--- src/rtl/scope_pkg.sv ---
// Shared types and defaults for the scope capture block.
// FSM encoding, trigger slope codes and buffer geometry.
package scope_pkg;

  localparam int DEPTH_DEF    = 256;
  localparam int PRE_TRIG_DEF = 64;

  localparam logic SLOPE_RISE = 1'b0;
  localparam logic SLOPE_FALL = 1'b1;

  typedef enum logic [2:0] {
    IDLE,
    PRE_FILL,
    WAIT_TRIG,
    POST_FILL,
    READOUT
  } state_t;

endpackage

--- src/rtl/scope_capture_if.sv ---
// Sample input stream and readout valid/ready stream.
// The capture block sits on the master side.
interface scope_capture_if;

  logic [7:0] sample_in;
  logic       sample_valid;
  logic [7:0] out_data;
  logic       out_valid;
  logic       out_ready;
  logic       out_last;

  modport master (
    input  sample_in,
    input  sample_valid,
    input  out_ready,
    output out_data,
    output out_valid,
    output out_last
  );

  modport slave (
    output sample_in,
    output sample_valid,
    output out_ready,
    input  out_data,
    input  out_valid,
    input  out_last
  );

endinterface

--- src/rtl/scope_sample_ram.sv ---
// Simple dual-port sample buffer: one write port,
// one synchronous read port with a held output register.
module scope_sample_ram #(
  parameter int DEPTH = 256
) (
  input  logic                     clk,
  input  logic                     reset,
  input  logic                     we,
  input  logic [$clog2(DEPTH)-1:0] waddr,
  input  logic [7:0]               wdata,
  input  logic                     re,
  input  logic [$clog2(DEPTH)-1:0] raddr,
  output logic [7:0]               rdata
);

  logic [7:0] mem [DEPTH];

  always_ff @(posedge clk) begin
    if (we) mem[waddr] <= wdata;
  end

  // Only the read register is reset; it holds while re=0.
  always_ff @(posedge clk or negedge reset) begin
    if (!reset)  rdata <= '0;
    else if (re) rdata <= mem[raddr];
  end

endmodule

--- src/rtl/scope_capture.sv ---
// Triggered waveform capture with pre/post-trigger windows
// and a valid/ready readout of the whole buffer.
module scope_capture
  import scope_pkg::*;
#(
  parameter int DEPTH    = DEPTH_DEF,
  parameter int PRE_TRIG = PRE_TRIG_DEF
) (
  input  logic                   clk,
  input  logic                   reset,
  scope_capture_if.master        bus,
  input  logic                   arm,
  input  logic                   abort,
  input  logic                   force_trig,
  input  logic [7:0]             trig_level,
  input  logic                   trig_slope,
  output logic                   busy,
  output logic                   triggered,
  output logic                   done
);

  localparam int AW = $clog2(DEPTH);
  localparam int CW = AW + 1;
  localparam logic [CW-1:0] PRE_N  = CW'(PRE_TRIG);
  localparam logic [CW-1:0] POST_N = CW'(DEPTH - PRE_TRIG);
  localparam logic [CW-1:0] ALL_N  = CW'(DEPTH);
  localparam logic [AW-1:0] PRE_OF = AW'(PRE_TRIG);

  state_t        state;
  logic [AW-1:0] wr_ptr;
  logic [AW-1:0] rd_ptr;
  logic [AW-1:0] trig_addr;
  logic [CW-1:0] cnt;
  logic [CW-1:0] cnt_inc;
  logic [CW-1:0] rd_cnt;
  logic [7:0]    prev;
  logic          have_prev;
  logic          force_pend;
  logic          wr_en;
  logic          rd_en;
  logic          lvl_hit;
  logic          hit;

  assign wr_en = bus.sample_valid && !abort &&
                 (state == PRE_FILL ||
                  state == WAIT_TRIG ||
                  state == POST_FILL);

  assign rd_en = !abort && state == READOUT &&
                 (!bus.out_valid || bus.out_ready) &&
                 rd_cnt != ALL_N;

  assign cnt_inc = cnt + 1'b1;
  assign busy    = state != IDLE;

  always_comb begin
    lvl_hit = 1'b0;
    if (have_prev) begin
      if (trig_slope == SLOPE_FALL)
        lvl_hit = prev > trig_level &&
                  bus.sample_in <= trig_level;
      else
        lvl_hit = prev < trig_level &&
                  bus.sample_in >= trig_level;
    end
  end

  assign hit = state == WAIT_TRIG && wr_en &&
               (lvl_hit || force_trig || force_pend);

  scope_sample_ram #(.DEPTH(DEPTH)) u_ram (
    .clk   (clk),
    .reset (reset),
    .we    (wr_en),
    .waddr (wr_ptr),
    .wdata (bus.sample_in),
    .re    (rd_en),
    .raddr (rd_ptr),
    .rdata (bus.out_data)
  );

  always_ff @(posedge clk or negedge reset) begin
    if (!reset) begin
      state         <= IDLE;
      wr_ptr        <= '0;
      rd_ptr        <= '0;
      trig_addr     <= '0;
      cnt           <= '0;
      rd_cnt        <= '0;
      prev          <= '0;
      have_prev     <= 1'b0;
      force_pend    <= 1'b0;
      triggered     <= 1'b0;
      done          <= 1'b0;
      bus.out_valid <= 1'b0;
      bus.out_last  <= 1'b0;
    end else begin
      done <= 1'b0;
      if (wr_en) begin
        wr_ptr    <= wr_ptr + 1'b1;
        prev      <= bus.sample_in;
        have_prev <= 1'b1;
      end
      if (abort) begin
        state         <= IDLE;
        triggered     <= 1'b0;
        force_pend    <= 1'b0;
        bus.out_valid <= 1'b0;
        bus.out_last  <= 1'b0;
      end else begin
        unique case (state)
          IDLE: if (arm) begin
            state      <= PRE_FILL;
            wr_ptr     <= '0;
            cnt        <= '0;
            rd_cnt     <= '0;
            triggered  <= 1'b0;
            have_prev  <= 1'b0;
            force_pend <= 1'b0;
          end
          PRE_FILL: if (wr_en) begin
            cnt <= cnt_inc;
            if (cnt_inc == PRE_N) begin
              state <= WAIT_TRIG;
              cnt   <= '0;
            end
          end
          WAIT_TRIG: begin
            if (force_trig) force_pend <= 1'b1;
            if (hit) begin
              trig_addr  <= wr_ptr;
              rd_ptr     <= wr_ptr - PRE_OF;
              rd_cnt     <= '0;
              triggered  <= 1'b1;
              force_pend <= 1'b0;
              cnt        <= CW'(1);
              state      <= (POST_N == CW'(1)) ?
                            READOUT : POST_FILL;
            end
          end
          POST_FILL: if (wr_en) begin
            cnt <= cnt_inc;
            if (cnt_inc == POST_N) state <= READOUT;
          end
          READOUT: begin
            // Fetch refills the output register whenever it drains.
            if (rd_en) begin
              rd_ptr        <= rd_ptr + 1'b1;
              rd_cnt        <= rd_cnt + 1'b1;
              bus.out_valid <= 1'b1;
              bus.out_last  <= rd_cnt == ALL_N - 1'b1;
            end else if (bus.out_valid && bus.out_ready) begin
              bus.out_valid <= 1'b0;
              bus.out_last  <= 1'b0;
              done          <= 1'b1;
              state         <= IDLE;
            end
          end
          default: state <= IDLE;
        endcase
      end
    end
  end

endmodule

--- src/flat_wrapper.sv ---
// flat-port wrapper written by rule: the top's interface ports become plain ports
module scope_capture_flat import scope_pkg::*;
#(
  parameter int DEPTH    = DEPTH_DEF,
  parameter int PRE_TRIG = PRE_TRIG_DEF
)
  (clk, reset, arm, abort, force_trig, trig_level, trig_slope, busy, triggered, done, bus_sample_in, bus_sample_valid, bus_out_ready, bus_out_data, bus_out_valid, bus_out_last);
  scope_capture_if bus_i ();
  input  logic clk;
  input  logic reset;
  input  logic arm;
  input  logic abort;
  input  logic force_trig;
  input  logic [7:0] trig_level;
  input  logic trig_slope;
  output logic busy;
  output logic triggered;
  output logic done;
  input wire logic [$bits(bus_i.sample_in)-1:0] bus_sample_in;
  input wire logic [$bits(bus_i.sample_valid)-1:0] bus_sample_valid;
  input wire logic [$bits(bus_i.out_ready)-1:0] bus_out_ready;
  output wire logic [$bits(bus_i.out_data)-1:0] bus_out_data;
  output wire logic [$bits(bus_i.out_valid)-1:0] bus_out_valid;
  output wire logic [$bits(bus_i.out_last)-1:0] bus_out_last;
  assign bus_i.sample_in = bus_sample_in;
  assign bus_i.sample_valid = bus_sample_valid;
  assign bus_i.out_ready = bus_out_ready;
  assign bus_out_data = bus_i.out_data;
  assign bus_out_valid = bus_i.out_valid;
  assign bus_out_last = bus_i.out_last;
  scope_capture #(.DEPTH(DEPTH), .PRE_TRIG(PRE_TRIG)) u_core (.clk(clk), .reset(reset), .bus(bus_i), .arm(arm), .abort(abort), .force_trig(force_trig), .trig_level(trig_level), .trig_slope(trig_slope), .busy(busy), .triggered(triggered), .done(done));
endmodule
--- config.mk ---
export PLATFORM = ihp-sg13g2
export DESIGN_NAME = scope_capture_flat
export DESIGN_NICKNAME = d
export VERILOG_FILES = /design/src/rtl/scope_pkg.sv /design/src/rtl/scope_capture_if.sv /design/src/rtl/scope_sample_ram.sv /design/src/rtl/scope_capture.sv /design/src/flat_wrapper.sv
export SDC_FILE = /design/constraint.sdc
export NUM_CORES = 2
export LEC_CHECK = 0
export BUFFER_PORTS_ARGS = -buffer_cell sg13g2_buf_2
export CAP_MARGIN = 0
export CORE_UTILIZATION = 60
export CTS_CLUSTER_DIAMETER = 50
export CTS_CLUSTER_SIZE = 8
export DETAILED_ROUTE_END_ITERATION = 16
export GPL_TIMING_DRIVEN = 0
export PLACE_DENSITY = 0.8
export SLEW_MARGIN = 10
export SYNTH_ARGS = -nofsm -noshare
export SYNTH_HDL_FRONTEND = slang
export SYNTH_SLANG_ARGS = --single-unit
--- constraint.sdc ---
create_clock -name clk -period 5 [get_ports clk]
set_clock_uncertainty 0.05 [all_clocks]
set_input_delay 0.25 -clock clk [delete_from_list [all_inputs] [get_ports clk]]
set_output_delay 0.25 -clock clk [all_outputs]
set_load 0.02 [all_outputs]
=== Yosys cells after proc, flatten, opt, wreduce, memory -nomap -nowiden ===
Memories as Yosys holds them, arrays and structs flattened. A register that Yosys moved wholly into a read port is not among the register bits.
Index checks and enable logic that the tools add are counted.

* Memories kept: 1
* Bits in writable memories: 2048
* Flip-flop bits (word level): 51
* Output and inout port bits: 13

* Equal/unequal tests: 22
* Bitwise gates (word level): 1
* Mux-type cells: 53
* Magnitude comparators: 4
* Reductions and logical operators: 33
* Add/subtract/negate cells: 5

{| class="wikitable"
|+ Memory list
! name !! words !! bits a word !! rd ports !! clocked after memory_dff !! write ports !! RTL line !! text
|-
| u_core.u_ram.mem || 256 || 8 || 1 || 1 || 1 || scope_sample_ram.sv:16 || <nowiki>logic [7:0] mem [DEPTH];</nowiki>
|}

{| class="wikitable"
|+ Operators with widths
! kind !! number
|-
| two-way mux 9 bit || 7
|-
| two-way mux 8 bit || 6
|-
| case mux 9 bit (4 select lines) || 1
|-
| two-way mux 3 bit || 9
|-
| case mux 9 bit (3 select lines) || 1
|-
| two-way mux 1 bit || 25
|-
| adder 9 x 1 -> 9 bit (second input constant) || 2
|-
| == test 9 x 8 -> 1 bit (second input constant) || 2
|-
| adder 8 x 1 -> 8 bit (second input constant) || 2
|-
| case mux 8 bit (2 select lines) || 1
|-
| inequality test 3 bit (second input constant) || 5
|-
| case mux 3 bit (5 select lines) || 1
|-
| nonzero test 3 bit || 4
|-
| logical AND 1 bit || 10
|-
| == test 9 x 7 -> 1 bit (second input constant) || 1
|-
| inequality test 3 x 2 -> 1 bit (second input constant) || 3
|-
| inequality test 9 bit (second input constant) || 1
|-
| >= comparator 8 bit || 1
|-
| greater-than comparator 8 bit || 1
|-
| less-or-equal comparator 8 bit || 1
|-
| less-than comparator 8 bit || 1
|-
| inequality test 2 x 1 -> 1 bit (second input constant) || 4
|-
| AND reduction 8 bit || 1
|-
| subtractor 8 x 7 -> 8 bit (second input constant) || 1
|-
| other kinds (17) || 27
|}

=== Longest topological paths before layout ===
* Word-level depth: 10
* Mapped depth: 14
* Mapped depth without buffers: 8

=== Cells and area by module ===
Synthesis repeated with hierarchy kept, for this count alone.

* Cells, all modules: 6966
* Area, all modules: 185469.2 um^2

{| class="wikitable"
|+ By module, submodules not included
! module !! instances !! cells each !! area an instance (um^2)
|-
| scope_sample_ram || 1 || 6555 || 179334.9
|-
| scope_capture || 1 || 411 || 6134.3
|}

=== Worst setup path after synthesis ===
No wires, ideal clock.

* Kind: in2reg
* Start point: input port trig_level[3]
* End point: register u_core.rd_ptr[0]
* Path slack: 3310 ps
* Path buffers: 5
* Arrival time: 1502 ps
* Cell stages on the path: 12
* Library setup time: 138 ps
* Required time: 4812 ps
* Path through: buf_8 -> xor2_1 -> nor4_2 -> a221oi_1 -> buf_4 -> or2_1 -> buf_4 -> a221oi_1 -> buf_8 -> o21ai_1 -> buf_4 -> a221oi_1

* Longest elaborated chain between the ends: 9
* Elaborated cells on any way between the ends: 13

{| class="wikitable"
|+ RTL lines
! item !! RTL line !! text
|-
| start: declaration || flat_wrapper.sv:14 || <nowiki>input logic [7:0] trig_level;</nowiki>
|-
| less-than comparator 8 bit (tied with other cells) || scope_capture.sv:63 || <nowiki>lvl_hit = prev < trig_level &&</nowiki>
|-
| logical AND 1 bit (on tied branches) || scope_capture.sv:63, scope_capture.sv:60 ||
|-
| two-way mux 1 bit * || scope_capture.sv:59 || <nowiki>if (trig_slope == SLOPE_FALL)</nowiki>
|-
| two-way mux 1 bit * || scope_capture.sv:58 || <nowiki>if (have_prev) begin</nowiki>
|-
| logical OR 1 bit * (2 in series) || scope_capture.sv:69 || <nowiki>(lvl_hit || force_trig || force_pend);</nowiki>
|-
| logical AND 1 bit * || scope_capture.sv:68 || <nowiki>assign hit = state == WAIT_TRIG && wr_en &&</nowiki>
|-
| inequality test 2 x 1 -> 1 bit (no source line) * || -- ||
|-
| AND reduction 4 bit (no source line) * || -- ||
|-
| end signal: assignment || scope_capture.sv:132 || <nowiki>rd_ptr <= wr_ptr - PRE_OF;</nowiki>
|-
| end signal: assignment || scope_capture.sv:148 || <nowiki>rd_ptr <= rd_ptr + 1'b1;</nowiki>
|-
| end: declaration || scope_capture.sv:31 || <nowiki>logic [AW-1:0] rd_ptr;</nowiki>
|}

Every way passes the cells marked *; elsewhere a longest branch is shown, timed or not.
A chain may end at the register's enable or synchronous reset.

==> summary.md <==
| Metric | Value |
|---|---|
| Slew @ Worst Pin | 1.281 ns |
| Initial antenna violation count | 16 |
| CP Buf/Inv Count | 10 |
| Startpoint types | flip-flop |
| Share of the synthesized area in the top cell type | 56.19% |
| Cell taking the most area after synthesis | dfrbpq_1 |
| Vias in the first global route | 78420 |
| Max incr delay on CP | 0.70 ns |
| Metal4 Wirelength | 141.2 mm |
| Routed wl Metal3 | 286.8 mm |
| Placed Instances | 10850 |
| Critical path class | flip-flop to flip-flop |
| TritonCTS clock tree | built |
| Number of synthesis warnings | 1 |
| CP Cell Sequence | buf_8, buf_1, buf_8, buf_1, buf_8, buf_1, buf_4, buf_2, buf_2, buf_1, mux4_1, a221oi_1, mux4_1, nand2b_1, nand4_1 |
| Syn_area_per_cell | 22.84 sq um |
| Iteration-0 DRC Markers | 14060 |
| Post-synthesis sequential area ratio | 56.19% |
| Peak supply drop | 10.45 mV |
| Cell Area, Placed | 204100 sq um |
| Crit path max-delay cell type | buf_1 |
| DIE WIDTH | 588.3 microns |
| Synth-to-Final Area Change | 22.64% |
| Final min period | 5.273 ns |
| Vias | 87030 |
| Gate power share | 23.8% |
| Synth unique cells | 41 |
| Total core area | 305200 sq um |
| Post-Syn Instances | 8042 |
| Relative slew slack | 48.92% |
| Max cap viols | 1 |
| Synth Register Bits | 2107 |
| Rows | 146 |
| Data arrival, critical path | 5.57 ns |
| R2r setup slk | -0.27 ns |
| Status | finished, violations left |
| Max-fanout violation count | 13 |
| Routed WL | 708.0 mm |
| WL/cell | 61.63 microns |
| Post-DP HPWL | 546.4 mm |
| P_sw | 15.06 mW |
| Period utilization | 105.5% |
| Largest net degree at the start of global routing | 17 |
| CP max FO | 8 |
| Clock-pin slew on the worst setup and hold paths | 0.03 ns |
| Hold Crit Class | input port to flip-flop |
| Finished Cell Area | 225300 sq um |
| Global-route wire length before repair | 901.7 mm |
| Family with the most delay on the worst path | buffers and inverters |
| Drt pass-1 iters | 6 |
| Critical path required time | 5.29 ns |
| Most Frequent Cell on Critical Path | buf_1 |
| Part of the power in registers | 42.1% |
| Top post-synthesis cells by area | dfrbpq_1 56%, mux2_1 14%, mux4_1 8.4% |
| I/O Pins | 37 |
| Final setup viols | 7 |
| Fillers | 11620 |
| Routed Antenna Nets | 0 |
| Int Pwr | 40.45 mW |
| Clk pwr share | 34.1% |
| Setup TNS | -1.415 ns |
| RePlAce Congestion | 0.6702 |
| PortBufs | 17 |
| H-tree lvl count | 6 |
| Well Taps | 0 |
| Final Slew Violations | 0 |
| Die Ht | 588.3 microns |
| Fin nets | 11290 |
| Number of vias per cell | 7.576 |
| CTS root buf | buf_16 |
| Hold Fails Final Rpt | 0 |
| Fin cells | 11490 |
| Violated checks | capacitance limit, fanout limit, setup timing |
| Proportion of layout cells with a drive suffix above 1 | 10.80% |
| Final Power | 55.52 mW |
| Clock sinks | 2107 |
| Initial Util | 60.20% |
| Post-synth top flop | dfrbpq_1 |
| FF+latch area | 103200 sq um |
| Post-synth top cells | 2107 x dfrbpq_1, 1447 x mux2_1, 1118 x nand2_1, 957 x o21ai_1, 404 x mux4_1 |
| DR DRC count | 0 |
| Net Sw Frac | 27.13% |
| Gr ovfl total | 0 |
| Util after Layout | 73.83% |
| Power density over cell area | 246.4 nW/um^2 |
| Most common cell in the netlist | dfrbpq_1 |
| Skew-Pair Late Insertion Delay | 0.47 ns |
| Mapped Area | 183700 sq um |
| Footprint of the multi-input gates | 69000 sq um |
| Setup crit end kind | flip-flop |
| Clock Path Buffers | 4 |
| Fmax | 0.1896 GHz |
| RSZ-0062 raised after global routing | no |
| Metal2 WL | 243.7 mm |
| CTS Buf Count | 400 |
| Final WS setup | -0.2732 ns |
| GRT Total Usage | 25.48% |
| Die Area | 346100 sq um |
| Cell leakage power | 6817 nW |
state kept, by name, indices dropped and copies added (netlist names):
name	flops
u_core.u_ram.rdata	8
u_core.force_pend	1
u_core.bus.out_valid	1
u_core.cnt	9
u_core.prev	8
u_core.have_prev	1
u_core.u_ram.mem	2048
u_core.bus.out_last	1
u_core.triggered	1
u_core.wr_ptr	8
u_core.rd_cnt	9
u_core.rd_ptr	8
u_core.done	1
u_core.state	3
layer usage:
layer / GRT usage [%] / up-vias / share of wire [%]
Metal1: - / 35370 / -
Metal2: 48.31 / 40650 / 34
Metal3: 38.84 / 8986 / 41
Metal4: 13.11 / 2025 / 20
Metal5: 3.268 / - / 5.1
tightest hold or removal path: cells and delay by family:
kind | cells | cell delay [ns]
buffers and inverters | 2 | 0.23
muxes | 1 | 0.14
final timing paths:
path	to	from	cells past startpoint
max	u_core.u_ram.rdata[4]$_DFFE_PN0P_	u_core.rd_ptr[1]$_DFFE_PN0P_	15
min	u_core.u_ram.mem[124][6]$_DFFE_PP_	bus_sample_in[6]	3
max reg2reg	u_core.u_ram.rdata[4]$_DFFE_PN0P_	u_core.rd_ptr[1]$_DFFE_PN0P_	15
min reg2reg	u_core.u_ram.mem[197][3]$_DFFE_PP_	u_core.u_ram.mem[197][3]$_DFFE_PP_	2
max in group asynchronous	u_core.rd_ptr[0]$_DFFE_PN0P_	reset	5
min in group asynchronous	u_core.prev[4]$_DFFE_PN0P_	reset	3
power groups by stage:
stage                     Sequential (mW)  Combinational (mW)  Clock (mW)
after floorplan                      23.5                5.67           0
after global placement               23.6                10.7           0
after detailed placement             23.6                12.3           0
after CTS                            23.4                12.3        18.6
after global routing                 23.4                12.7        19.2
final                                23.4                13.2        18.9
stage by stage:
stage	hold slack, ns	worst slack (ns)
after floorplan	0.2104	3.310
after global placement	0.2198	1.828
after detailed placement	0.2255	-1.140
after CTS	0.005940	0.005832
after global routing	0.008120	0.004215
final	0.1443	-0.2732
kinds of logic after synthesis:
kind of cell	Yosys count	synth area share [%]
flip-flops	2107	56.19
multiplexers	1851	22.67
XOR/XNOR	18	0.1422
other	1	0.003951
buffers and inverters	959	6.251
AND/OR/NAND/NOR	1721	7.444
AO/OA/AOI/OAI	1385	7.296
what timing repair did:
| action | in CTS | in global routing |
|---|---|---|
| endpoints found under the setup margin | 13 | 6 |
| gates resized for setup | 37 | 8 |
| endpoints found under the hold margin | 29 | 0 |
| pin swaps | 0 | 0 |
| hold buffers | 10 | 0 |
| setup buffers | 0 | 0 |
area by class of cell:
type	instances	area share [%]
multi-input combinational	4975	30.62
antenna	48	0.1160
clock buffer	454	8.783
timing repair buffer	773	2.587
tie	2048	6.597
buffer	916	4.991
clock inverter	124	0.3817
sequential	2107	45.81
inverter	43	0.1063
cells in the final DEF, fill, tap and decap left out, drive strengths merged, types with 10 or more instances in the layout:
cell type | synthesis | routed
nand2b | 121 | 121
buf | 860 | 2077
nor2 | 162 | 162
nor2b | 55 | 55
dlygate4sd3 | 0 | 10
nor3 | 56 | 56
or3 | 14 | 14
nand3 | 48 | 48
inv | 43 | 167
a21o | 24 | 24
a22oi | 150 | 150
dfrbpq | 2107 | 2107
nand2 | 1128 | 1128
mux4 | 404 | 404
nor4 | 22 | 22
o21ai | 957 | 957
mux2 | 1447 | 1447
antennanp | 0 | 48
and2 | 47 | 47
nand4 | 18 | 18
dlygate4sd2 | 54 | 54
a221oi | 89 | 89
a21oi | 165 | 165
or2 | 20 | 20
tiehi | 1 | 2048
Note: power is estimated with default switching activity, not from simulation.
